$ cat src/rtl/fx3_pkg.sv
// Shared types and constants for the FX3 Slave FIFO bus scheduler.
package fx3_pkg;

    localparam int unsigned BURST_DEFAULT = 1024;

    localparam logic [1:0] EP3_OUT = 2'b11;
    localparam logic [1:0] EP0_IN  = 2'b00;
    localparam logic [1:0] EP1_IN  = 2'b01;

    typedef enum logic [2:0] {
        ST_IDLE,
        ST_SETUP,
        ST_RD,
        ST_WR,
        ST_FLAG
    } state_t;

    function automatic logic [1:0] ep_addr(input logic [2:0] onehot);
        logic [1:0] addr;
        addr = EP3_OUT;
        if (onehot[1]) begin
            addr = EP0_IN;
        end else if (onehot[2]) begin
            addr = EP1_IN;
        end
        return addr;
    endfunction

    // Pointer value that puts the channel after the granted one first.
    function automatic logic [1:0] rr_next(input logic [2:0] onehot);
        logic [1:0] nxt;
        nxt = 2'd0;
        if (onehot[0]) begin
            nxt = 2'd1;
        end else if (onehot[1]) begin
            nxt = 2'd2;
        end
        return nxt;
    endfunction

endpackage

$ cat src/rtl/fx3_bus_scheduler_if.sv
// Slave FIFO strobes, FX3 flags and per-channel handshakes of the bus scheduler.
interface fx3_bus_scheduler_if;

    logic       flaga;
    logic       flagb;
    logic       flagc;
    logic [2:0] req;
    logic       en;

    logic       slcs;
    logic       slrd;
    logic       sloe;
    logic       slwr;
    logic       pktend;
    logic [1:0] faddr;
    logic       fdata_oe;
    logic [2:0] gnt;
    logic       rd_valid;
    logic       wr_take;
    logic       burst_done;

    modport master (
        input  flaga, flagb, flagc, req, en,
        output slcs, slrd, sloe, slwr, pktend, faddr, fdata_oe,
        output gnt, rd_valid, wr_take, burst_done
    );

    modport slave (
        output flaga, flagb, flagc, req, en,
        input  slcs, slrd, sloe, slwr, pktend, faddr, fdata_oe,
        input  gnt, rd_valid, wr_take, burst_done
    );

endinterface

$ cat src/rtl/rr_arbiter3.sv
// Three-way round-robin pick; the pointer names the channel with top priority.
module rr_arbiter3
    import fx3_pkg::*;
(
    input  logic       clk,
    input  logic       rst_n,
    input  logic [2:0] eligible,
    input  logic       update,
    output logic [2:0] pick
);

    logic [1:0] ptr;

    always_comb begin
        pick = 3'b000;
        case (ptr)
            2'd1: begin
                if (eligible[1])      pick = 3'b010;
                else if (eligible[2]) pick = 3'b100;
                else if (eligible[0]) pick = 3'b001;
            end
            2'd2: begin
                if (eligible[2])      pick = 3'b100;
                else if (eligible[0]) pick = 3'b001;
                else if (eligible[1]) pick = 3'b010;
            end
            default: begin
                if (eligible[0])      pick = 3'b001;
                else if (eligible[1]) pick = 3'b010;
                else if (eligible[2]) pick = 3'b100;
            end
        endcase
    end

    always_ff @(posedge clk or negedge rst_n) begin
        if (!rst_n) begin
            ptr <= 2'd0;
        end else if (update && (pick != 3'b000)) begin
            ptr <= rr_next(pick);
        end
    end

endmodule

$ cat src/rtl/fx3_bus_scheduler.sv
// Burst sequencer for the shared FX3 Slave FIFO bus: grants whole bursts
// round-robin and generates the bus strobes and per-word channel handshakes.
//
// state | meaning
// IDLE  | wait for an eligible channel, latch grant and endpoint address
// SETUP | one cycle of address setup before the first strobe
// RD    | slrd low for BURST cycles, then drain the read-latency pipe
// WR    | wr_take for BURST cycles, slwr trails it by one cycle
// FLAG  | FLAG_WAIT cycles for FX3 flags to settle, burst_done on the last
module fx3_bus_scheduler
    import fx3_pkg::*;
#(
    parameter int unsigned BURST     = BURST_DEFAULT,
    parameter int unsigned RD_LAT    = 2,
    parameter int unsigned FLAG_WAIT = 3
) (
    input logic                 clk,
    input logic                 rst_n,
    fx3_bus_scheduler_if.master bus
);

    localparam logic [15:0]       LAST_WORD = 16'(BURST - 1);
    localparam logic [2:0]        LAST_WAIT = 3'(FLAG_WAIT - 1);
    localparam logic [RD_LAT-1:0] PIPE_LAST = RD_LAT'(1) << (RD_LAT - 1);

    state_t            state, state_d;
    logic [2:0]        flag_r;
    logic [2:0]        eligible;
    logic [2:0]        pick;
    logic              grant_now;
    logic [15:0]       cnt, cnt_d;
    logic [2:0]        wcnt, wcnt_d;
    logic [2:0]        gnt, gnt_d;
    logic [1:0]        faddr, faddr_d;
    logic              oe, oe_d;
    logic              slrd, slrd_d;
    logic              sloe, sloe_d;
    logic              wr_take, wr_take_d;
    logic              slwr;
    logic              done_pulse;
    logic [RD_LAT-1:0] rd_pipe;

    // Flag bits reordered to channel index: ch0 = flagb, ch1 = flaga, ch2 = flagc.
    assign eligible = bus.req & flag_r & {3{bus.en}};

    rr_arbiter3 u_arb (
        .clk      (clk),
        .rst_n    (rst_n),
        .eligible (eligible),
        .update   (grant_now),
        .pick     (pick)
    );

    always_comb begin
        state_d    = state;
        cnt_d      = cnt;
        wcnt_d     = wcnt;
        gnt_d      = gnt;
        faddr_d    = faddr;
        oe_d       = oe;
        slrd_d     = slrd;
        sloe_d     = sloe;
        wr_take_d  = wr_take;
        grant_now  = 1'b0;
        done_pulse = 1'b0;
        case (state)
            ST_IDLE: begin
                if (eligible != 3'b000) begin
                    grant_now = 1'b1;
                    gnt_d     = pick;
                    faddr_d   = ep_addr(pick);
                    oe_d      = !pick[0];
                    state_d   = ST_SETUP;
                end
            end
            ST_SETUP: begin
                cnt_d = 16'd0;
                if (gnt[0]) begin
                    slrd_d  = 1'b0;
                    sloe_d  = 1'b0;
                    state_d = ST_RD;
                end else begin
                    wr_take_d = 1'b1;
                    state_d   = ST_WR;
                end
            end
            ST_RD: begin
                if (!slrd) begin
                    cnt_d = cnt + 16'd1;
                    if (cnt == LAST_WORD) begin
                        slrd_d = 1'b1;
                    end
                end else if (rd_pipe == PIPE_LAST) begin
                    // Only the final word is left in the pipe: it is on fdata now.
                    sloe_d  = 1'b1;
                    wcnt_d  = 3'd0;
                    state_d = ST_FLAG;
                end
            end
            ST_WR: begin
                if (wr_take) begin
                    cnt_d = cnt + 16'd1;
                    if (cnt == LAST_WORD) begin
                        wr_take_d = 1'b0;
                    end
                end else if (!slwr) begin
                    oe_d    = 1'b0;
                    wcnt_d  = 3'd0;
                    state_d = ST_FLAG;
                end
            end
            ST_FLAG: begin
                if (wcnt == LAST_WAIT) begin
                    done_pulse = 1'b1;
                    gnt_d      = 3'b000;
                    state_d    = ST_IDLE;
                end else begin
                    wcnt_d = wcnt + 3'd1;
                end
            end
            default: begin
                state_d = ST_IDLE;
            end
        endcase
    end

    always_ff @(posedge clk or negedge rst_n) begin
        if (!rst_n) begin
            state   <= ST_IDLE;
            flag_r  <= 3'b000;
            cnt     <= 16'd0;
            wcnt    <= 3'd0;
            gnt     <= 3'b000;
            faddr   <= EP3_OUT;
            oe      <= 1'b0;
            slrd    <= 1'b1;
            sloe    <= 1'b1;
            wr_take <= 1'b0;
            slwr    <= 1'b1;
            rd_pipe <= '0;
        end else begin
            state   <= state_d;
            flag_r  <= {bus.flagc, bus.flaga, bus.flagb};
            cnt     <= cnt_d;
            wcnt    <= wcnt_d;
            gnt     <= gnt_d;
            faddr   <= faddr_d;
            oe      <= oe_d;
            slrd    <= slrd_d;
            sloe    <= sloe_d;
            wr_take <= wr_take_d;
            slwr    <= !wr_take;
            rd_pipe[0] <= !slrd;
            for (int i = 1; i < RD_LAT; i++) begin
                rd_pipe[i] <= rd_pipe[i-1];
            end
        end
    end

    assign bus.slcs       = 1'b0;
    assign bus.pktend     = 1'b1;
    assign bus.slrd       = slrd;
    assign bus.sloe       = sloe;
    assign bus.slwr       = slwr;
    assign bus.faddr      = faddr;
    assign bus.fdata_oe   = oe;
    assign bus.gnt        = gnt;
    assign bus.rd_valid   = rd_pipe[RD_LAT-1];
    assign bus.wr_take    = wr_take;
    assign bus.burst_done = done_pulse;

endmodule

$ cat src/flat_wrapper.sv
// flat-port wrapper written by rule: the top's interface ports become plain ports
module fx3_bus_scheduler_flat import fx3_pkg::*;
#(
    parameter int unsigned BURST     = BURST_DEFAULT,
    parameter int unsigned RD_LAT    = 2,
    parameter int unsigned FLAG_WAIT = 3
)
  (clk, rst_n, bus_flaga, bus_flagb, bus_flagc, bus_req, bus_en, bus_slcs, bus_slrd, bus_sloe, bus_slwr, bus_pktend, bus_faddr, bus_fdata_oe, bus_gnt, bus_rd_valid, bus_wr_take, bus_burst_done);
  fx3_bus_scheduler_if bus_i ();
  input logic clk;
  input logic rst_n;
  input wire logic [$bits(bus_i.flaga)-1:0] bus_flaga;
  input wire logic [$bits(bus_i.flagb)-1:0] bus_flagb;
  input wire logic [$bits(bus_i.flagc)-1:0] bus_flagc;
  input wire logic [$bits(bus_i.req)-1:0] bus_req;
  input wire logic [$bits(bus_i.en)-1:0] bus_en;
  output wire logic [$bits(bus_i.slcs)-1:0] bus_slcs;
  output wire logic [$bits(bus_i.slrd)-1:0] bus_slrd;
  output wire logic [$bits(bus_i.sloe)-1:0] bus_sloe;
  output wire logic [$bits(bus_i.slwr)-1:0] bus_slwr;
  output wire logic [$bits(bus_i.pktend)-1:0] bus_pktend;
  output wire logic [$bits(bus_i.faddr)-1:0] bus_faddr;
  output wire logic [$bits(bus_i.fdata_oe)-1:0] bus_fdata_oe;
  output wire logic [$bits(bus_i.gnt)-1:0] bus_gnt;
  output wire logic [$bits(bus_i.rd_valid)-1:0] bus_rd_valid;
  output wire logic [$bits(bus_i.wr_take)-1:0] bus_wr_take;
  output wire logic [$bits(bus_i.burst_done)-1:0] bus_burst_done;
  assign bus_i.flaga = bus_flaga;
  assign bus_i.flagb = bus_flagb;
  assign bus_i.flagc = bus_flagc;
  assign bus_i.req = bus_req;
  assign bus_i.en = bus_en;
  assign bus_slcs = bus_i.slcs;
  assign bus_slrd = bus_i.slrd;
  assign bus_sloe = bus_i.sloe;
  assign bus_slwr = bus_i.slwr;
  assign bus_pktend = bus_i.pktend;
  assign bus_faddr = bus_i.faddr;
  assign bus_fdata_oe = bus_i.fdata_oe;
  assign bus_gnt = bus_i.gnt;
  assign bus_rd_valid = bus_i.rd_valid;
  assign bus_wr_take = bus_i.wr_take;
  assign bus_burst_done = bus_i.burst_done;
  fx3_bus_scheduler #(.BURST(BURST), .RD_LAT(RD_LAT), .FLAG_WAIT(FLAG_WAIT)) u_core (.clk(clk), .rst_n(rst_n), .bus(bus_i));
endmodule
$ cat config.mk
export PLATFORM = asap7
export DESIGN_NAME = fx3_bus_scheduler_flat
export DESIGN_NICKNAME = d
export VERILOG_FILES = /design/src/rtl/fx3_pkg.sv /design/src/rtl/fx3_bus_scheduler_if.sv /design/src/rtl/rr_arbiter3.sv /design/src/rtl/fx3_bus_scheduler.sv /design/src/flat_wrapper.sv
export SDC_FILE = /design/constraint.sdc
export NUM_CORES = 1
export LEC_CHECK = 0
export BUFFER_PORTS_ARGS = -buffer_cell BUFx2_ASAP7_75t_R
export CAP_MARGIN = 20
export CORE_AREA = 0.8 0.8 7 13.2
export CORNER = WC
export CTS_BUF_LIST = BUFx2_ASAP7_75t_R BUFx4_ASAP7_75t_R BUFx8_ASAP7_75t_R
export DETAILED_ROUTE_END_ITERATION = 10
export DIE_AREA = 0 0 7.8 14
export PLACE_DENSITY = 0.77
export SYNTH_ARGS = -nofsm -noshare
export SYNTH_HDL_FRONTEND = slang
export SYNTH_SLANG_ARGS = --single-unit
export TNS_END_PERCENT = 10
$ cat constraint.sdc
# times in ps, capacitances in fF
create_clock -name clk -period 400 [get_ports clk]
set_clock_uncertainty 5 [all_clocks]
set_input_delay 20 -clock clk [delete_from_list [all_inputs] [get_ports clk]]
set_output_delay 20 -clock clk [all_outputs]
set_load 2 [all_outputs]
$ cat asap7_excerpts/config.mk
# Some lines of asap7/config.mk
# The design's config.mk overrides what is set with ?=.
export DONT_USE_CELLS          = *x1p*_ASAP7* *xp*_ASAP7*
export DONT_USE_CELLS          += SDF* ICG*
export IO_PLACER_H             ?= M4
export IO_PLACER_V             ?= M5
export PLACE_DENSITY ?= 0.60
export MIN_ROUTING_LAYER       ?= M2
export MIN_CLK_ROUTING_LAYER   ?= M4
export MAX_ROUTING_LAYER       ?= M7
$ cat asap7_excerpts/tech.lef
# Some lines of asap7/lef/asap7_tech_1x_201209.lef
LAYER M1
  TYPE ROUTING ;
  DIRECTION VERTICAL ;
  PITCH 0.036 ;
  WIDTH 0.018 ;
END M1
LAYER M2
  TYPE ROUTING ;
  DIRECTION HORIZONTAL ;
  WIDTH 0.018 ;
  PITCH 0.045 0.036 ;
END M2
LAYER M3
  TYPE ROUTING ;
  DIRECTION VERTICAL ;
  PITCH 0.036 ;
  WIDTH 0.018 ;
END M3
LAYER M4
  TYPE ROUTING ;
  DIRECTION HORIZONTAL ;
  PITCH 0.048 ;
  WIDTH 0.024 ;
END M4
LAYER M5
  TYPE ROUTING ;
  DIRECTION VERTICAL ;
  PITCH 0.048 ;
  WIDTH 0.024 ;
END M5
LAYER M6
  TYPE ROUTING ;
  DIRECTION HORIZONTAL ;
  PITCH 0.064 ;
  WIDTH 0.032 ;
END M6
LAYER M7
  TYPE ROUTING ;
  DIRECTION VERTICAL ;
  PITCH 0.064 ;
  WIDTH 0.032 ;
  TYPE ROUTING ;
  DIRECTION VERTICAL ;
END M7
# Some lines of asap7/lef/asap7sc7p5t_28_R_1x_220121a.lef
SITE asap7sc7p5t
  CLASS CORE ;
  SIZE 0.054 BY 0.270 ;
END asap7sc7p5t
$ cat asap7_excerpts/setRC.tcl
# Some lines of asap7/setRC.tcl
# Resistance in kohm and capacitance in fF, per um of wire. Final timing uses extracted values instead.
set_layer_rc -layer M2 -resistance 4.62311E-02 -capacitance 1.84542E-01
set_layer_rc -layer M3 -resistance 3.63251E-02 -capacitance 1.53955E-01
set_layer_rc -layer M4 -resistance 2.03083E-02 -capacitance 1.89434E-01
set_layer_rc -layer M5 -resistance 1.93005E-02 -capacitance 1.71593E-01
set_layer_rc -layer M6 -resistance 1.18619E-02 -capacitance 1.76146E-01
set_layer_rc -layer M7 -resistance 1.25311E-02 -capacitance 1.47030E-01
set_wire_rc -signal -resistance 3.23151E-02 -capacitance 1.73323E-01
set_wire_rc -clock -resistance 5.13971E-02 -capacitance 1.44549E-01
$ cat asap7_excerpts/cells.lib
/* Parts of the Liberty data used for synthesis and timing (excerpt, values as in the source). It
   holds, for a selection of cell families, the type with the most instances after synthesis of run
   1. Some cells of the worst setup path after synthesis of run 1 are included. Delay tables are
   given for some arcs of that path, cut to the rows and columns near its slews and loads. All files
   have the units and conditions of the first. Everything else is left out. */
/* asap7/lib/NLDM/asap7sc7p5t_AO_RVT_SS_nldm_211120.lib.gz */
library (asap7sc7p5t_AO_RVT_SS_nldm_211120) {
  delay_model : table_lookup;
  capacitive_load_unit (1,ff);
  leakage_power_unit : "1pW";
  time_unit : "1ps";
  voltage_unit : "1V";
  nom_temperature : 100;
  nom_voltage : 0.63;
  operating_conditions (PVT_0P63V_100C) {
    process : 1;
    temperature : 100;
    voltage : 0.63;
  }
  lu_table_template (delay_template_7x7_x1) {
    variable_1 : input_net_transition;
    variable_2 : total_output_net_capacitance;
  }
  cell (AO21x1_ASAP7_75t_R) {
    area : 0.08748;
    leakage_power () {
      value : 1595.57;
    }
    pin (Y) {
      direction : output;
      function : "(A1 * A2) + (B)";
    }
    pin (A1) {
      direction : input;
      capacitance : 0.514506;
    }
    pin (A2) {
      direction : input;
      capacitance : 0.528252;
    }
    pin (B) {
      direction : input;
      capacitance : 0.529141;
    }
  }
  cell (AOI21x1_ASAP7_75t_R) {
    area : 0.11664;
    pin (Y) {
      direction : output;
      function : "(!A1 * !B) + (!A2 * !B)";
      timing () {
        related_pin : "A2";
        timing_sense : negative_unate;
        timing_type : combinational;
        cell_rise (delay_template_7x7_x1) {
          index_1 ("10, 20, 40, 80");
          index_2 ("0.36, 0.72, 1.44");
          values ( \
            "13.9075, 16.2542, 20.8773", \
            "16.424, 18.8221, 23.4439", \
            "19.9613, 22.8421, 28.1972", \
            "24.6821, 28.2825, 34.9589" \
          );
        }
      }
    }
    pin (A1) {
      direction : input;
      capacitance : 1.02945;
    }
    pin (A2) {
      direction : input;
      capacitance : 0.885352;
    }
    pin (B) {
      direction : input;
      capacitance : 1.06635;
    }
  }
}
/* asap7/lib/NLDM/asap7sc7p5t_INVBUF_RVT_SS_nldm_220122.lib.gz */
library (asap7sc7p5t_INVBUF_RVT_SS_nldm_211120) {
  lu_table_template (delay_template_7x7_x1) {
    variable_1 : input_net_transition;
    variable_2 : total_output_net_capacitance;
  }
  cell (BUFx6f_ASAP7_75t_R) {
    area : 0.1458;
    pin (Y) {
      direction : output;
      function : "A";
      timing () {
        related_pin : "A";
        timing_sense : positive_unate;
        timing_type : combinational;
        cell_fall (delay_template_7x7_x1) {
          index_1 ("10, 20, 40");
          index_2 ("5.76, 11.52");
          values ( \
            "28.6431, 34.2268", \
            "32.1925, 37.8381", \
            "39.0962, 44.7122" \
          );
        }
      }
    }
    pin (A) {
      direction : input;
      capacitance : 1.11924;
    }
  }
  cell (INVx1_ASAP7_75t_R) {
    area : 0.04374;
    leakage_power () {
      value : 707.158;
    }
    pin (Y) {
      direction : output;
      function : "!A";
    }
    pin (A) {
      direction : input;
      capacitance : 0.578766;
    }
  }
}
/* asap7/lib/NLDM/asap7sc7p5t_SEQ_RVT_SS_nldm_220123.lib */
library (asap7sc7p5t_SEQ_RVT_SS_nldm_220123) {
  lu_table_template (delay_template_7x7) {
    variable_1 : input_net_transition;
    variable_2 : total_output_net_capacitance;
  }
  cell (DFFASRHQNx1_ASAP7_75t_R) {
    area : 0.37908;
    leakage_power () {
      value : 4004.39;
    }
    pin (QN) {
      direction : output;
      function : "IQN";
      timing () {
        related_pin : "CLK";
        timing_sense : non_unate;
        timing_type : rising_edge;
        cell_fall (delay_template_7x7) {
          index_1 ("5, 10");
          index_2 ("1.44, 2.88, 5.76");
          values ( \
            "89.6984, 103.894, 124.444", \
            "91.5516, 105.75, 126.286" \
          );
        }
      }
    }
    pin (CLK) {
      direction : input;
      capacitance : 0.433982;
    }
    pin (D) {
      direction : input;
      capacitance : 0.527811;
    }
    pin (RESETN) {
      direction : input;
      capacitance : 0.704025;
    }
    pin (SETN) {
      direction : input;
      capacitance : 1.02641;
    }
    ff (IQN,IQNN) {
      clear : "!SETN";
      clocked_on : "CLK";
      next_state : "!D";
      preset : "!RESETN";
    }
  }
}
/* asap7/lib/NLDM/asap7sc7p5t_SIMPLE_RVT_SS_nldm_211120.lib.gz */
library (asap7sc7p5t_SIMPLE_RVT_SS_nldm_211120) {
  lu_table_template (delay_template_7x7_x1) {
    variable_1 : input_net_transition;
    variable_2 : total_output_net_capacitance;
  }
  cell (AND3x1_ASAP7_75t_R) {
    area : 0.08748;
    leakage_power () {
      value : 1507.8;
    }
    pin (Y) {
      direction : output;
      function : "(A * B * C)";
    }
    pin (A) {
      direction : input;
      capacitance : 0.548668;
    }
    pin (B) {
      direction : input;
      capacitance : 0.511133;
    }
    pin (C) {
      direction : input;
      capacitance : 0.510343;
    }
  }
  cell (OR3x1_ASAP7_75t_R) {
    area : 0.08748;
    leakage_power () {
      value : 1201.74;
    }
    pin (Y) {
      direction : output;
      function : "(A) + (B) + (C)";
      timing () {
        related_pin : "C";
        timing_sense : positive_unate;
        timing_type : combinational;
        cell_fall (delay_template_7x7_x1) {
          index_1 ("20, 40");
          index_2 ("0.72, 1.44, 2.88");
          values ( \
            "46.2898, 51.8108, 60.8392", \
            "49.9615, 55.4759, 64.4735" \
          );
        }
      }
    }
    pin (A) {
      direction : input;
      capacitance : 0.549179;
    }
    pin (B) {
      direction : input;
      capacitance : 0.510903;
    }
    pin (C) {
      direction : input;
      capacitance : 0.511424;
    }
  }
  cell (OR4x1_ASAP7_75t_R) {
    area : 0.10206;
    pin (Y) {
      direction : output;
      function : "(A) + (B) + (C) + (D)";
      timing () {
        related_pin : "B";
        timing_sense : positive_unate;
        timing_type : combinational;
        cell_fall (delay_template_7x7_x1) {
          index_1 ("20, 40, 80");
          index_2 ("0.72, 1.44, 2.88, 5.76");
          values ( \
            "56.2461, 62.5703, 72.6589, 89.3761", \
            "60.2463, 66.5584, 76.6712, 93.4106", \
            "68.0551, 74.5163, 84.7357, 101.497" \
          );
        }
      }
    }
    pin (A) {
      direction : input;
      capacitance : 0.553988;
    }
    pin (B) {
      direction : input;
      capacitance : 0.50988;
    }
    pin (C) {
      direction : input;
      capacitance : 0.505853;
    }
    pin (D) {
      direction : input;
      capacitance : 0.524946;
    }
  }
  cell (OR4x2_ASAP7_75t_R) {
    area : 0.11664;
    pin (Y) {
      direction : output;
      function : "(A) + (B) + (C) + (D)";
      timing () {
        related_pin : "B";
        timing_sense : positive_unate;
        timing_type : combinational;
        cell_fall (delay_template_7x7_x1) {
          index_1 ("20, 40");
          index_2 ("2.88, 5.76, 11.52");
          values ( \
            "77.3564, 88.7897, 107.104", \
            "81.2867, 92.6951, 111" \
          );
        }
      }
    }
    pin (A) {
      direction : input;
      capacitance : 0.552405;
    }
    pin (B) {
      direction : input;
      capacitance : 0.507768;
    }
    pin (C) {
      direction : input;
      capacitance : 0.505396;
    }
    pin (D) {
      direction : input;
      capacitance : 0.523285;
    }
  }
}
Word-level counts from Yosys, hierarchy flattened --
Cells that the tools add are included.
Word-level totals: register bits after elaboration 39, bits in latches 0, bits in writable memories 0, ROM bits 0, logic and storage cells 111, memories kept 0
Operators by class: $add $sub $neg 2, $mul 0, divide/modulo/power cells 0, magnitude comparators 0, equality and inequality tests 20, shift-type cells 0, mux-type cells 52, bitwise logic cells 2, reduce and logical (&&, ||, !) cells 22
Operator list (count):
- 2-to-1 mux 3 bit | 18
- one-hot mux 16 bit (3 select lines) | 1
- 2-to-1 mux 16 bit | 2
- 2-to-1 mux 1 bit | 17
- adder 16 x 1 -> 16 bit, second input constant | 1
- equality test 16 x 10 -> 1 bit, second input constant | 1
- one-hot mux 3 bit (5 select lines) | 1
- 2-to-1 mux 2 bit | 6
- != test 2 x 1 -> 1 bit, second input constant | 6
- one-hot mux 3 bit (2 select lines) | 2
- AND reduction 6 bit | 2
- nonzero test 3 bit | 4
- != test 2 bit, second input constant | 5
- equality test 3 x 2 -> 1 bit, second input constant | 3
- one-hot mux 3 bit (3 select lines) | 1
- one-hot mux 1 bit (2 select lines) | 4
- AND reduction 4 bit | 2
- nonzero test 2 bit | 4
- AND 3 bit | 2
- AND reduction 2 bit | 3
- AND reduction 3 bit | 2
- equality test 2 bit, second input constant | 2
- adder 3 x 1 -> 3 bit, second input constant | 1
- equality test 3 x 1 -> 1 bit, second input constant | 1
- other kinds (5) | 7

Logic depth before layout (Yosys ltp) --
Gate-level depths: netlist of run 1.
word-level depth 9, mapped depth 8, mapped depth without buffers 5

Hierarchy --
From an unflattened synthesis of run 1, not the netlist that was laid out.
Unflattened totals: cell total of the unflattened synthesis 230, area, all modules 32.484 um^2
By module, submodules not included:
- fx3_bus_scheduler | times used 1, cells each 203, area an instance 29.043 um^2, seq. area each 14.026 um^2
- rr_arbiter3 | times used 1, cells each 27, area an instance 3.441 um^2, seq. area each 0.758 um^2

Worst setup path before layout of run 1 --
OpenSTA, ideal clock, no wires.
path type reg2reg, start reg u_core.cnt[2], end reg u_core.cnt[11], library setup time 37.9 ps, arrival 398.7 ps, setup slack -41.7 ps, stages on the path, launching flop included 7, buffers on the path 1, period minus slack after synthesis 441.7 ps, cells stage by stage DFFASRHQNx1 OR4x1 OR2x2 OR4x2 BUFx6f OR3x1 AOI21x1
On the way: word-level cells in the longest chain between the ends 3
Ends and longest elaborated chain:
- start: declaration | RTL line fx3_bus_scheduler.sv:31 | logic [15:0] cnt, cnt_d;
- start signal: assignment | RTL line fx3_bus_scheduler.sv:144 | cnt <= cnt_d;
- adder 16 x 1 -> 16 bit (*) | RTL line fx3_bus_scheduler.sv:89, fx3_bus_scheduler.sv:102
- 2-to-1 mux 16 bit, on equally long branches | RTL line fx3_bus_scheduler.sv:101, fx3_bus_scheduler.sv:88
- one-hot mux 16 bit (3 select lines) (*) | RTL line fx3_bus_scheduler.sv:66 | case (state)
Every way passes the cells marked *; elsewhere a longest branch is shown, timed or not. The select of a mux whose other input is x is not followed. A chain may end at the register's enable or synchronous reset.

Worst setup path after layout of run 1 --
start reg u_core.cnt[1], end reg u_core.cnt[15]
The elaborated chain is that of the path after synthesis.

The excerpt's cells in the synthesized netlist of run 1 --
Instances and area:
- DFFASRHQNx1 | count 39, total area 14.784 um^2
- INVx1 | count 38, total area 1.662 um^2
- OR3x1 | count 15, total area 1.312 um^2
- AND3x1 | count 14, total area 1.225 um^2
- AO21x1 | count 14, total area 1.225 um^2
- OR4x1 | count 7, total area 0.714 um^2
- OR4x2 | count 3, total area 0.350 um^2
- BUFx6f | count 1, total area 0.146 um^2
- AOI21x1 | count 1, total area 0.117 um^2
- types not in the excerpt (25) | count 105, total area 11.022 um^2
- total | count 237, total area 32.557 um^2

Slew, load and delay along the worst setup path after synthesis of run 1 --
OpenSTA, ideal clock, no wires.
Start of the path: path type reg2reg, launch clock arrival 0.0 ps
Arcs:
- DFFASRHQNx1 | pins CLK to QN, edge in and out rise to fall, input transition 0.0 ps, output load 1.99 fF, cell delay 93.3 ps
- OR4x1 | pins B to Y, edge in and out fall to fall, input transition 50.7 ps, output load 2.40 fF, cell delay 75.4 ps
- OR2x2 | pins B to Y, edge in and out fall to fall, input transition 39.8 ps, output load 1.96 fF, cell delay 46.8 ps
- OR4x2 | pins B to Y, edge in and out fall to fall, input transition 20.9 ps, output load 3.06 fF, cell delay 78.2 ps
- BUFx6f | pins A to Y, edge in and out fall to fall, input transition 37.0 ps, output load 7.33 fF, cell delay 39.6 ps
- OR3x1 | pins C to Y, edge in and out fall to fall, input transition 20.1 ps, output load 0.88 fF, cell delay 47.5 ps
- AOI21x1 | pins A2 to Y, edge in and out fall to rise, input transition 21.5 ps, output load 0.53 fF, cell delay 17.8 ps
End of the path: arrival 398.7 ps, required time 357.1 ps, setup slack -41.7 ps

==> results of run 1 <==
layer usage:
metal,part of all wire (%),up-vias,wire (um)
M7,0,-,0
M5,2.0,0,13
M1,-,987,-
M2,30,1416,193
M4,7.0,11,46
M6,0,0,0
M3,61,123,399
cell usage after synthesis, drive strengths merged:
master / instances / area share, %
DFFASRHQN: 39 / 45
INV: 39 / 5.4
AND3: 16 / 4.4
BUF: 16 / 4.0
OR3: 15 / 4.0
AO21: 14 / 3.8
OAI21: 11 / 3.9
OR4: 10 / 3.3
AND2: 9 / 2.4
NOR2: 9 / 2.4
OA211: 9 / 3.2
OA21: 8 / 2.5
NAND2: 7 / 1.9
AND4: 5 / 1.6
AND5: 4 / 1.4
AO32: 4 / 1.4
XNOR2: 4 / 2.0
OR2: 3 / 0.81
AO22: 2 / 0.81
NAND3: 2 / 0.99
OA22: 2 / 0.90
OR5: 2 / 0.72
AO221: 1 / 0.45
AO31: 1 / 0.72
AOI21: 1 / 0.36
NOR3: 1 / 0.49
TIEHI: 1 / 0.13
TIELO: 1 / 0.13
XOR2: 1 / 0.49
cell type report:
cell class	count	area [um2]	share of cell area (%)
inverters	39	1.78	4.17
tie cells	41	1.79	4.21
clock inverters	1	0.0583	0.137
repair buffers	78	5.96	14.0
multi-input cells	141	15.0	35.1
clock buffers	7	0.656	1.54
well taps	90	2.62	6.16
flip-flops and latches	39	14.8	34.7
power breakdown:
part	internal (mW)	total [mW]	leakage, nW	switching, mW
Combinational	0.00348	0.0103	418	0.00644
Sequential	0.0582	0.0585	85.2	0.000262
Clock	0.0220	0.0497	10.8	0.0277
Total	0.0836	0.119	514	0.0344
layout by cell type, fill, tap and decap left out, types with 11 or more instances in the layout:
cell,instances
INVx1,37
BUFx2,73
OR3x1,15
AO21x1,13
DFFASRHQNx1,39
AND3x1,12
OAI21x1,11
TIEHIx1,40
sequential cells by signal, indices dropped and copies added (netlist names):
signal               cells
u_core.bus.gnt           3
u_core.bus.slrd          1
u_core.bus.sloe          1
u_core.wcnt              3
u_core.bus.wr_take       1
u_core.bus.faddr         2
u_core.u_arb.ptr         2
u_core.bus.fdata_oe      1
u_core.rd_pipe           2
u_core.cnt              16
u_core.bus.slwr          1
u_core.flag_r            3
u_core.state             3
worst paths after layout:
| path | startpoint | to | slack, ps | cells past startpoint |
|---|---|---|---|---|
| max | u_core.cnt[1]$_DFFE_PN0P_ | u_core.cnt[15]$_DFFE_PN0P_ | -14 | 6 |
| min | rst_n | u_core.bus.faddr[1]$_DFFE_PN1P_ | 4 | 4 |
| max reg2reg | u_core.cnt[1]$_DFFE_PN0P_ | u_core.cnt[15]$_DFFE_PN0P_ | -14 | 6 |
| min reg2reg | u_core.bus.fdata_oe$_DFFE_PN0P_ | u_core.bus.fdata_oe$_DFFE_PN0P_ | 76 | 1 |
| max in group asynchronous | rst_n | u_core.u_arb.ptr[0]$_DFFE_PN0P_ | 258 | 5 |
| min in group clk | bus_en | u_core.bus.gnt[2]$_DFFE_PN0P_ | 8 | 3 |
kinds of logic after synthesis:
| group | share of synthesized area, % |
|---|---|
| AND/OR/NAND/NOR | 24.4 |
| buffers and inverters | 9.36 |
| AO/OA/AOI/OAI | 18.1 |
| flip-flops | 45.4 |
| XOR/XNOR | 2.46 |
| other | 0.269 |
per-stage QoR:
step | utilization [%] | hold WS, ps | setup TNS, ps
2_1_floorplan | - | -27.8 | -286
6_report | 57.0 | 4.15 | -94.0
4_1_cts | 56.9 | 0.828 | -134
3_5_place_dp | 53.2 | 21.9 | -90.6
5_1_grt | 57.0 | 1.82 | -175
3_3_place_gp | 53.2 | 21.8 | -50.4
timing repair:
action                     in CTS  in global routing
setup buffers                   7                  0
setup endpoints to repair      12                 19
hold buffers                   14                  0
pin swaps                       4                  6
gates resized for setup         8                  4
hold endpoints to repair       32                  0
critical path: stages, from the launching register on:
cell and delay, ps:
DFFASRHQNx1 96, OR4x1 69, OR2x2 41, OR4x2 75, BUFx6f 38, OAI21x1 19
AND3x2 42
==> results.py, run 1 <==
metrics = {
    "outcome": {
        "violations": "setup timing",
        "outcome": "finished, violations left",
    },
    "floorplan": {
        "die_x_um": 7.80,
        "io_pins": 23,
        "coreArea_um2": 74.8,
        "die_height_um": 14,
        "rows": 45,
        "die_area_um2": 109,
        "start_util_pct": 43.5,
    },
    "finish": {
        "fill_cells": 378,
        "fin_cells": 436,
        "drive_gt1_share_pct": 38.7,
        "area.growth.synth_to_final_pct": 30.9,
        "nets": 354,
        "antennaDiodeCount": 0,
        "final_area_um2": 42.6,
    },
    "global_route": {
        "groute.usage.overall_pct": 8.01,
        "use_m3_pct": 19.7,
        "grt-busiest-layer": "M3",
        "grt_overflow": 0,
        "use_m4_pct": 1.89,
        "use_m2_pct": 14.2,
        "grt_pass1_vias": 2431,
        "grt_max_degree": 24,
        "grt_pass1_wl_um": 1090,
    },
    "sta": {
        "setup_viol": 10,
        "fin_crit_sh_pct": 103,
        "fmax_mhz": 2420,
        "final_max_slew_viol_count": 0,
        "rsz0062_at_grt": "true",
        "period_needed_ps": 414,
        "timing.final.ws_setup_ps": -13.9,
        "slew_headroom_pct": 51.0,
        "finalHoldViolCount": 0,
        "worst_pin_slew_ps": 157,
    },
    "pwr": {
        "power_density_nw_per_um2": 2780,
        "vdd_drop_max_mv": 1.28,
        "finalPower_mw": 0.119,
        "leakage_nw": 514,
    },
    "place": {
        "place_ws_ps": -20.4,
        "hpwl_um": 513,
        "dpl-instance-area_um2": 39.8,
        "gp_congestion": 0.535,
        "numPortBuffers": 20,
        "place_inst": 407,
    },
    "routing": {
        "vias": 2537,
        "routed_via_density": 5.82,
        "drcViolationCount": 0,
        "drtAntennaViolNets": 0,
        "finalWirelength_um": 653,
        "drt_iter0_drc": 65,
        "drt-pass1-iter-count": 4,
        "wl_per_cell_um": 1.50,
    },
    "cts": {
        "clk_path_buf_depth": 2,
        "numCtsBuffers": 5,
        "cts.htree.levels": 2,
        "path_clk_slew_ps": 33,
        "cts_tree": "done",
        "insertion_delay_ps": 80,
        "cts_root_buffer": "BUFx4",
        "numClockSinks": 39,
    },
    "worst_setup_path": {
        "end_kind": "flip-flop",
        "worst_ep_arrival_time_ps": 461,
        "required_ps": 447,
        "cp_max_fo": 7,
        "critPathKind": "flip-flop to flip-flop",
        "crit_path_start_kind": "flip-flop",
    },
    "min_path": {
        "hp-class": "input port to asynchronous set/reset pin",
    },
    "yosys": {
        "synth-seq-cells": 39,
        "yosysWarnings": 1,
        "syn-cell-area_um2": 32.6,
        "synthDistinctLibCells": 34,
        "yosysSeqAreaShare_pct": 45.4,
        "syn_avg_cell_area_um2": 0.137,
        "netlist_instances": 237,
    },
    "job": {
        "max_cap_violations": 0,
    },
}
(Power assumes the default switching activity.)
==> inputs of run 2 (changes only) <==
--- a/config.mk
+++ b/config.mk
@@ -13,6 +13,7 @@
 export DETAILED_ROUTE_END_ITERATION = 10
 export DIE_AREA = 0 0 7.8 14
 export PLACE_DENSITY = 0.77
+export SETUP_SLACK_MARGIN = 10.0
 export SYNTH_ARGS = -nofsm -noshare
 export SYNTH_HDL_FRONTEND = slang
 export SYNTH_SLANG_ARGS = --single-unit
==> results.py, run 2 (synthesized netlist as in run 1, its figures left out) <==
metrics = {
    "place": {
        "place_ws_ps": -20.4,
        "gp_congestion": 0.535,
        "hpwl_um": 513,
        "place_inst": 407,
        "numPortBuffers": 20,
    },
    "routing": {
        "routed_via_density": 5.81,
        "vias": 2534,
        "drt_iter0_drc": 54,
        "wl_per_cell_um": 1.50,
        "drt-pass1-iter-count": 3,
        "drtAntennaViolNets": 0,
        "finalWirelength_um": 655,
        "drcViolationCount": 0,
    },
    "cts": {
        "cts.htree.levels": 2,
        "numClockSinks": 39,
        "clk_path_buf_depth": 2,
        "path_clk_slew_ps": 33,
        "insertion_delay_ps": 80,
        "numCtsBuffers": 5,
        "cts_tree": "done",
        "cts_root_buffer": "BUFx4",
    },
    "finish": {
        "drive_gt1_share_pct": 38.7,
        "top_register": "u_core.cnt",
        "nets": 354,
        "multi_input_comb_area_um2": 14.9,
        "fill_cells": 383,
        "area.growth.synth_to_final_pct": 31.1,
        "fin_cells": 436,
        "largest_reg_flops": 16,
        "antennaDiodeCount": 0,
        "regArea_um2": 14.8,
        "layout_common_cells": "BUFx2, TIEHIx1, DFFASRHQNx1",
        "final_common_cell": "BUFx2",
    },
    "worst_setup_path": {
        "critPathBufInv": 1,
        "r2r_cells": 6,
        "crit_chain": "OR4x1 -> OR2x2 -> OR4x2 -> BUFx6f -> OAI21x1 -> AND3x2",
        "end_kind": "flip-flop",
        "cpPeakStageDelay_ps": 96,
        "worst_ep_arrival_time_ps": 460,
        "cp_max_fo": 7,
        "r2r_end": "u_core.cnt[15]$_DFFE_PN0P_",
        "critPathKind": "flip-flop to flip-flop",
        "crit_path_start_kind": "flip-flop",
        "crit_family": "simple AND/OR/NAND/NOR gates",
        "required_ps": 447,
        "r2r_start": "u_core.cnt[1]$_DFFE_PN0P_",
        "cp_slowest_cell": "DFFASRHQNx1",
        "r2r_setup_slack_ps": -13,
    },
    "floorplan": {
        "io_pins": 23,
        "die_height_um": 14,
        "rows": 45,
        "coreArea_um2": 74.8,
        "die_area_um2": 109,
        "start_util_pct": 43.5,
        "die_x_um": 7.80,
    },
    "sta": {
        "finalHoldViolCount": 0,
        "slew_headroom_pct": 50.9,
        "final_max_slew_viol_count": 0,
        "timing.final.ws_setup_ps": -13.3,
        "rsz0062_at_grt": "true",
        "period_needed_ps": 413,
        "fmax_mhz": 2420,
        "holdWs_ps": 4.16,
        "setup_viol": 9,
        "fin_crit_sh_pct": 103,
        "worst_pin_slew_ps": 157,
    },
    "global_route": {
        "grt_max_degree": 24,
        "grt_overflow": 0,
        "grt_pass1_wl_um": 1090,
        "grt_pass1_vias": 2421,
        "groute.usage.overall_pct": 8.02,
    },
    "outcome": {
        "violations": "setup timing",
        "outcome": "finished, violations left",
    },
    "min_path": {
        "hp-class": "input port to asynchronous set/reset pin",
    },
    "pwr": {
        "leakage_nw": 518,
        "power_density_nw_per_um2": 2780,
        "vdd_drop_max_mv": 1.26,
    },
    "job": {
        "max_cap_violations": 0,
    },
}
==> run 2: worst reg2reg max path: stages, from the launching register on <==
cell and delay, ps:
DFFASRHQNx1 96, OR4x1 69, OR2x2 41, OR4x2 75
BUFx6f 39, OAI21x1 20, AND3x2 42
==> run 2: where the power goes <==
| part | internal (mW) | switching, mW |
|---|---|---|
| clock | 0.0220 | 0.0279 |
| combinational | 0.00348 | 0.00643 |
| sequential | 0.0582 | 0.000261 |
| total | 0.0836 | 0.0346 |
==> run 2: what timing repair did <==
item                       4_1_cts  5_1_grt
setup endpoints to repair       13       21
hold endpoints to repair        32        0
pin swaps                        6        9
setup buffers                    7        0
resized for setup               11        5
hold buffers                    14        0
==> run 2: stage by stage <==
stage	power [mW]	setup TNS [ps]	utilization (%)	cell area (um2)
6_report	0.119	-82.7	57.1	42.7
5_1_grt	0.123	-171	57.1	42.7
4_1_cts	0.119	-125	57.0	42.6
3_5_place_dp	0.0685	-90.6	53.2	39.8
3_3_place_gp	0.0684	-50.4	53.2	39.8
2_1_floorplan	0.0650	-286	-	34.3
==> run 2: cell type report <==
class / instances / share of cell area, %
tap: 90 / 6.15
timing repair buffer: 78 / 14.1
inverter: 39 / 4.24
multi-input combinational: 141 / 35.0
clock buffer: 7 / 1.54
sequential: 39 / 34.6
clock inverter: 1 / 0.137
tie: 41 / 4.20
==> run 2: routing by layer <==
| metal | wire (um) | part of all wire (%) | GRT usage [%] |
|---|---|---|---|
| M7 | 0 | 0 | 0 |
| M6 | 0 | 0 | 0 |
| M5 | 12 | 1.8 | 2.26 |
| M4 | 45 | 6.9 | 1.81 |
| M3 | 400 | 61 | 19.9 |
| M2 | 197 | 30 | 14.2 |
==> run 2: worst max path at each step <==
stage               cells after the start  slack (ps)                         end                      start
floorplan                               6         -38  u_core.cnt[11]$_DFFE_PN0P_  u_core.cnt[2]$_DFFE_PN0P_
detailed placement                      5         -20  u_core.cnt[13]$_DFFE_PN0P_  u_core.cnt[0]$_DFFE_PN0P_
global placement                        5         -16  u_core.cnt[13]$_DFFE_PN0P_  u_core.cnt[0]$_DFFE_PN0P_
global route                            6         -22   u_core.cnt[9]$_DFFE_PN0P_  u_core.cnt[0]$_DFFE_PN0P_
CTS                                     6         -19  u_core.cnt[15]$_DFFE_PN0P_  u_core.cnt[2]$_DFFE_PN0P_
finish                                  6         -13  u_core.cnt[15]$_DFFE_PN0P_  u_core.cnt[1]$_DFFE_PN0P_
==> inputs of run 3 (changes only) <==
==> constraint.sdc (replaced) <==
# times in ps, capacitances in fF
create_clock -name clk -period 400 [get_ports clk]
set_clock_uncertainty 5 [all_clocks]
set_input_delay 40 -clock clk [delete_from_list [all_inputs] [get_ports clk]]
set_output_delay 40 -clock clk [all_outputs]
set_load 2 [all_outputs]
==> results.py, run 3 (synthesized netlist as in run 1, its figures left out) <==
metrics = {
    "pwr": {
        "vdd_drop_max_mv": 1.41,
        "p_clk_share_pct": 43.1,
        "power.net_switching_mw": 0.0377,
        "leakage_nw": 516,
        "power_frac_comb_pct": 8.1,
        "p_int_mw": 0.0815,
        "power_density_nw_per_um2": 2820,
        "swShare_pct": 31.5,
        "seqPwrFrac_pct": 48.8,
    },
    "sta": {
        "worst_pin_slew_ps": 211,
        "setup_viol": 10,
        "finalHoldViolCount": 0,
        "final_max_slew_viol_count": 0,
        "period_needed_ps": 412,
        "fmax_mhz": 2430,
        "fin_crit_sh_pct": 103,
        "timing.final.ws_setup_ps": -11.5,
        "holdWs_ps": 5.38,
        "rsz0062_at_grt": "true",
        "slew_headroom_pct": 34.1,
    },
    "finish": {
        "antennaDiodeCount": 0,
        "largest_reg_flops": 16,
        "drive_gt1_share_pct": 38.6,
        "nets": 350,
        "top_register": "u_core.cnt",
        "layout_common_cells": "BUFx2, TIEHIx1, DFFASRHQNx1",
        "final_common_cell": "BUFx2",
        "area.growth.synth_to_final_pct": 30.4,
    },
    "global_route": {
        "grt_pass1_wl_um": 1110,
        "grt_max_degree": 30,
        "grt_overflow": 0,
        "grt_pass1_vias": 2459,
        "groute.usage.overall_pct": 8.14,
    },
    "worst_setup_path": {
        "cp_slowest_cell": "DFFASRHQNx1",
        "critPathBufInv": 0,
        "worst_ep_arrival_time_ps": 485,
        "r2r_setup_slack_ps": -12,
        "required_ps": 473,
        "r2r_start": "u_core.cnt[0]$_DFFE_PN0P_",
        "crit_chain": "OR4x1 -> OR2x2 -> OR4x2 -> OR5x1 -> AND3x1",
        "crit_path_start_kind": "flip-flop",
        "end_kind": "flip-flop",
        "worstSetupStartpoint": "u_core.cnt[0]$_DFFE_PN0P_",
        "cpPeakStageDelay_ps": 98,
        "crit_family": "simple AND/OR/NAND/NOR gates",
        "cp_max_fo": 7,
        "critPathKind": "flip-flop to flip-flop",
    },
    "job": {
        "max_cap_violations": 0,
    },
    "floorplan": {
        "die_height_um": 14,
        "rows": 45,
        "coreArea_um2": 74.8,
        "start_util_pct": 43.5,
        "die_area_um2": 109,
        "die_x_um": 7.80,
        "io_pins": 23,
    },
    "routing": {
        "drcViolationCount": 0,
        "drt-pass1-iter-count": 3,
        "drtAntennaViolNets": 0,
        "vias": 2536,
        "routed_via_density": 5.87,
        "drt_iter0_drc": 61,
        "finalWirelength_um": 661,
        "wl_per_cell_um": 1.53,
    },
    "place": {
        "gp_congestion": 0.540,
        "place_ws_ps": -22.6,
        "hpwl_um": 515,
        "numPortBuffers": 20,
    },
    "cts": {
        "path_clk_slew_ps": 38,
        "clk_path_buf_depth": 2,
        "cts.htree.levels": 2,
        "numCtsBuffers": 5,
        "cts_root_buffer": "BUFx4",
        "insertion_delay_ps": 82,
        "cts_tree": "done",
        "numClockSinks": 39,
    },
    "outcome": {
        "violations": "setup timing",
        "outcome": "finished, violations left",
    },
    "min_path": {
        "hp-class": "input port to asynchronous set/reset pin",
    },
}
run 3: changes by cell type in the layout (fill, tap and decap cells not counted):
cell	previous run	this run
OR4x2	3	4
BUFx4f	0	1
AND4x1	5	4
AND3x1	13	11
BUFx3	7	4
AND3x2	2	4
INVx2	2	1
AND4x2	0	1
BUFx2	70	65
INVx1	36	37
INVx3	0	2
run 3: metrics by stage:
stage / util [%] / instances / setup TNS (ps) / power [mW] / cell area, um2
5_1_grt: 56.8 / 432 / -148 / 0.125 / 42.5
3_3_place_gp: 53.2 / 406 / -53.8 / 0.0684 / 39.8
3_5_place_dp: 53.2 / 406 / -110 / 0.0685 / 39.8
4_1_cts: 56.2 / 429 / -65.3 / 0.121 / 42.0
6_report: 56.8 / 432 / -40.7 / 0.120 / 42.5
2_1_floorplan: - / 276 / -286 / 0.0650 / 34.3
run 3: timing repair:
action | 4_1_cts | 5_1_grt
setup buffers | 4 | 3
hold endpoints to repair | 26 | 0
endpoints found under the setup margin | 15 | 26
cloned | 1 | 0
hold buffers | 10 | 0
pin swaps | 13 | 14
gates resized for setup | 6 | 9
run 3: layer usage:
metal | routed length, um | vias to the layer above | global-route usage (%) | part of all wire (%)
M2 | 196 | 1418 | 14.2 | 30
M1 | - | 982 | - | -
M4 | 45 | 16 | 1.77 | 6.8
M7 | 0 | - | 0 | 0
M5 | 15 | 0 | 2.61 | 2.3
M3 | 404 | 120 | 20.2 | 61
M6 | 0 | 0 | 0 | 0
run 3: layout make-up:
class	count	area, um2
sequential	39	14.8
fill	389	32.3
timing repair buffer	73	5.64
tap	90	2.62
clock buffer	5	0.510
clock inverter	3	0.233
multi-input combinational	142	15.1
inverter	39	1.76
tie	41	1.79
run 3: power by group through the flow:
| stage | Clock, mW | Sequential, mW | Combinational (mW) |
|---|---|---|---|
| after floorplan | 0 | 0.0602 | 0.00487 |
| after global placement | 0 | 0.0602 | 0.00819 |
| after detailed placement | 0 | 0.0602 | 0.00824 |
| after CTS | 0.0533 | 0.0584 | 0.00950 |
| after global routing | 0.0565 | 0.0584 | 0.0104 |
| final | 0.0517 | 0.0584 | 0.00969 |
run 3: worst paths after layout:
| path | to | cells past startpoint |
|---|---|---|
| worst max-delay path | u_core.cnt[13]$_DFFE_PN0P_ | 5 |
| worst min-delay path | u_core.bus.fdata_oe$_DFFE_PN0P_ | 2 |
| worst max register to register | u_core.cnt[13]$_DFFE_PN0P_ | 5 |
| worst min register to register | u_core.rd_pipe[1]$_DFF_PN0_ | 1 |
| max in group asynchronous | u_core.cnt[7]$_DFFE_PN0P_ | 3 |
| min in group clk | u_core.bus.gnt[2]$_DFFE_PN0P_ | 3 |
run 3: worst reg2reg max path, stage by stage (launching register included):
cell and delay [ps]:
DFFASRHQNx1 98, OR4x1 67, OR2x2 45, OR4x2 88
OR5x1 79, AND3x1 27
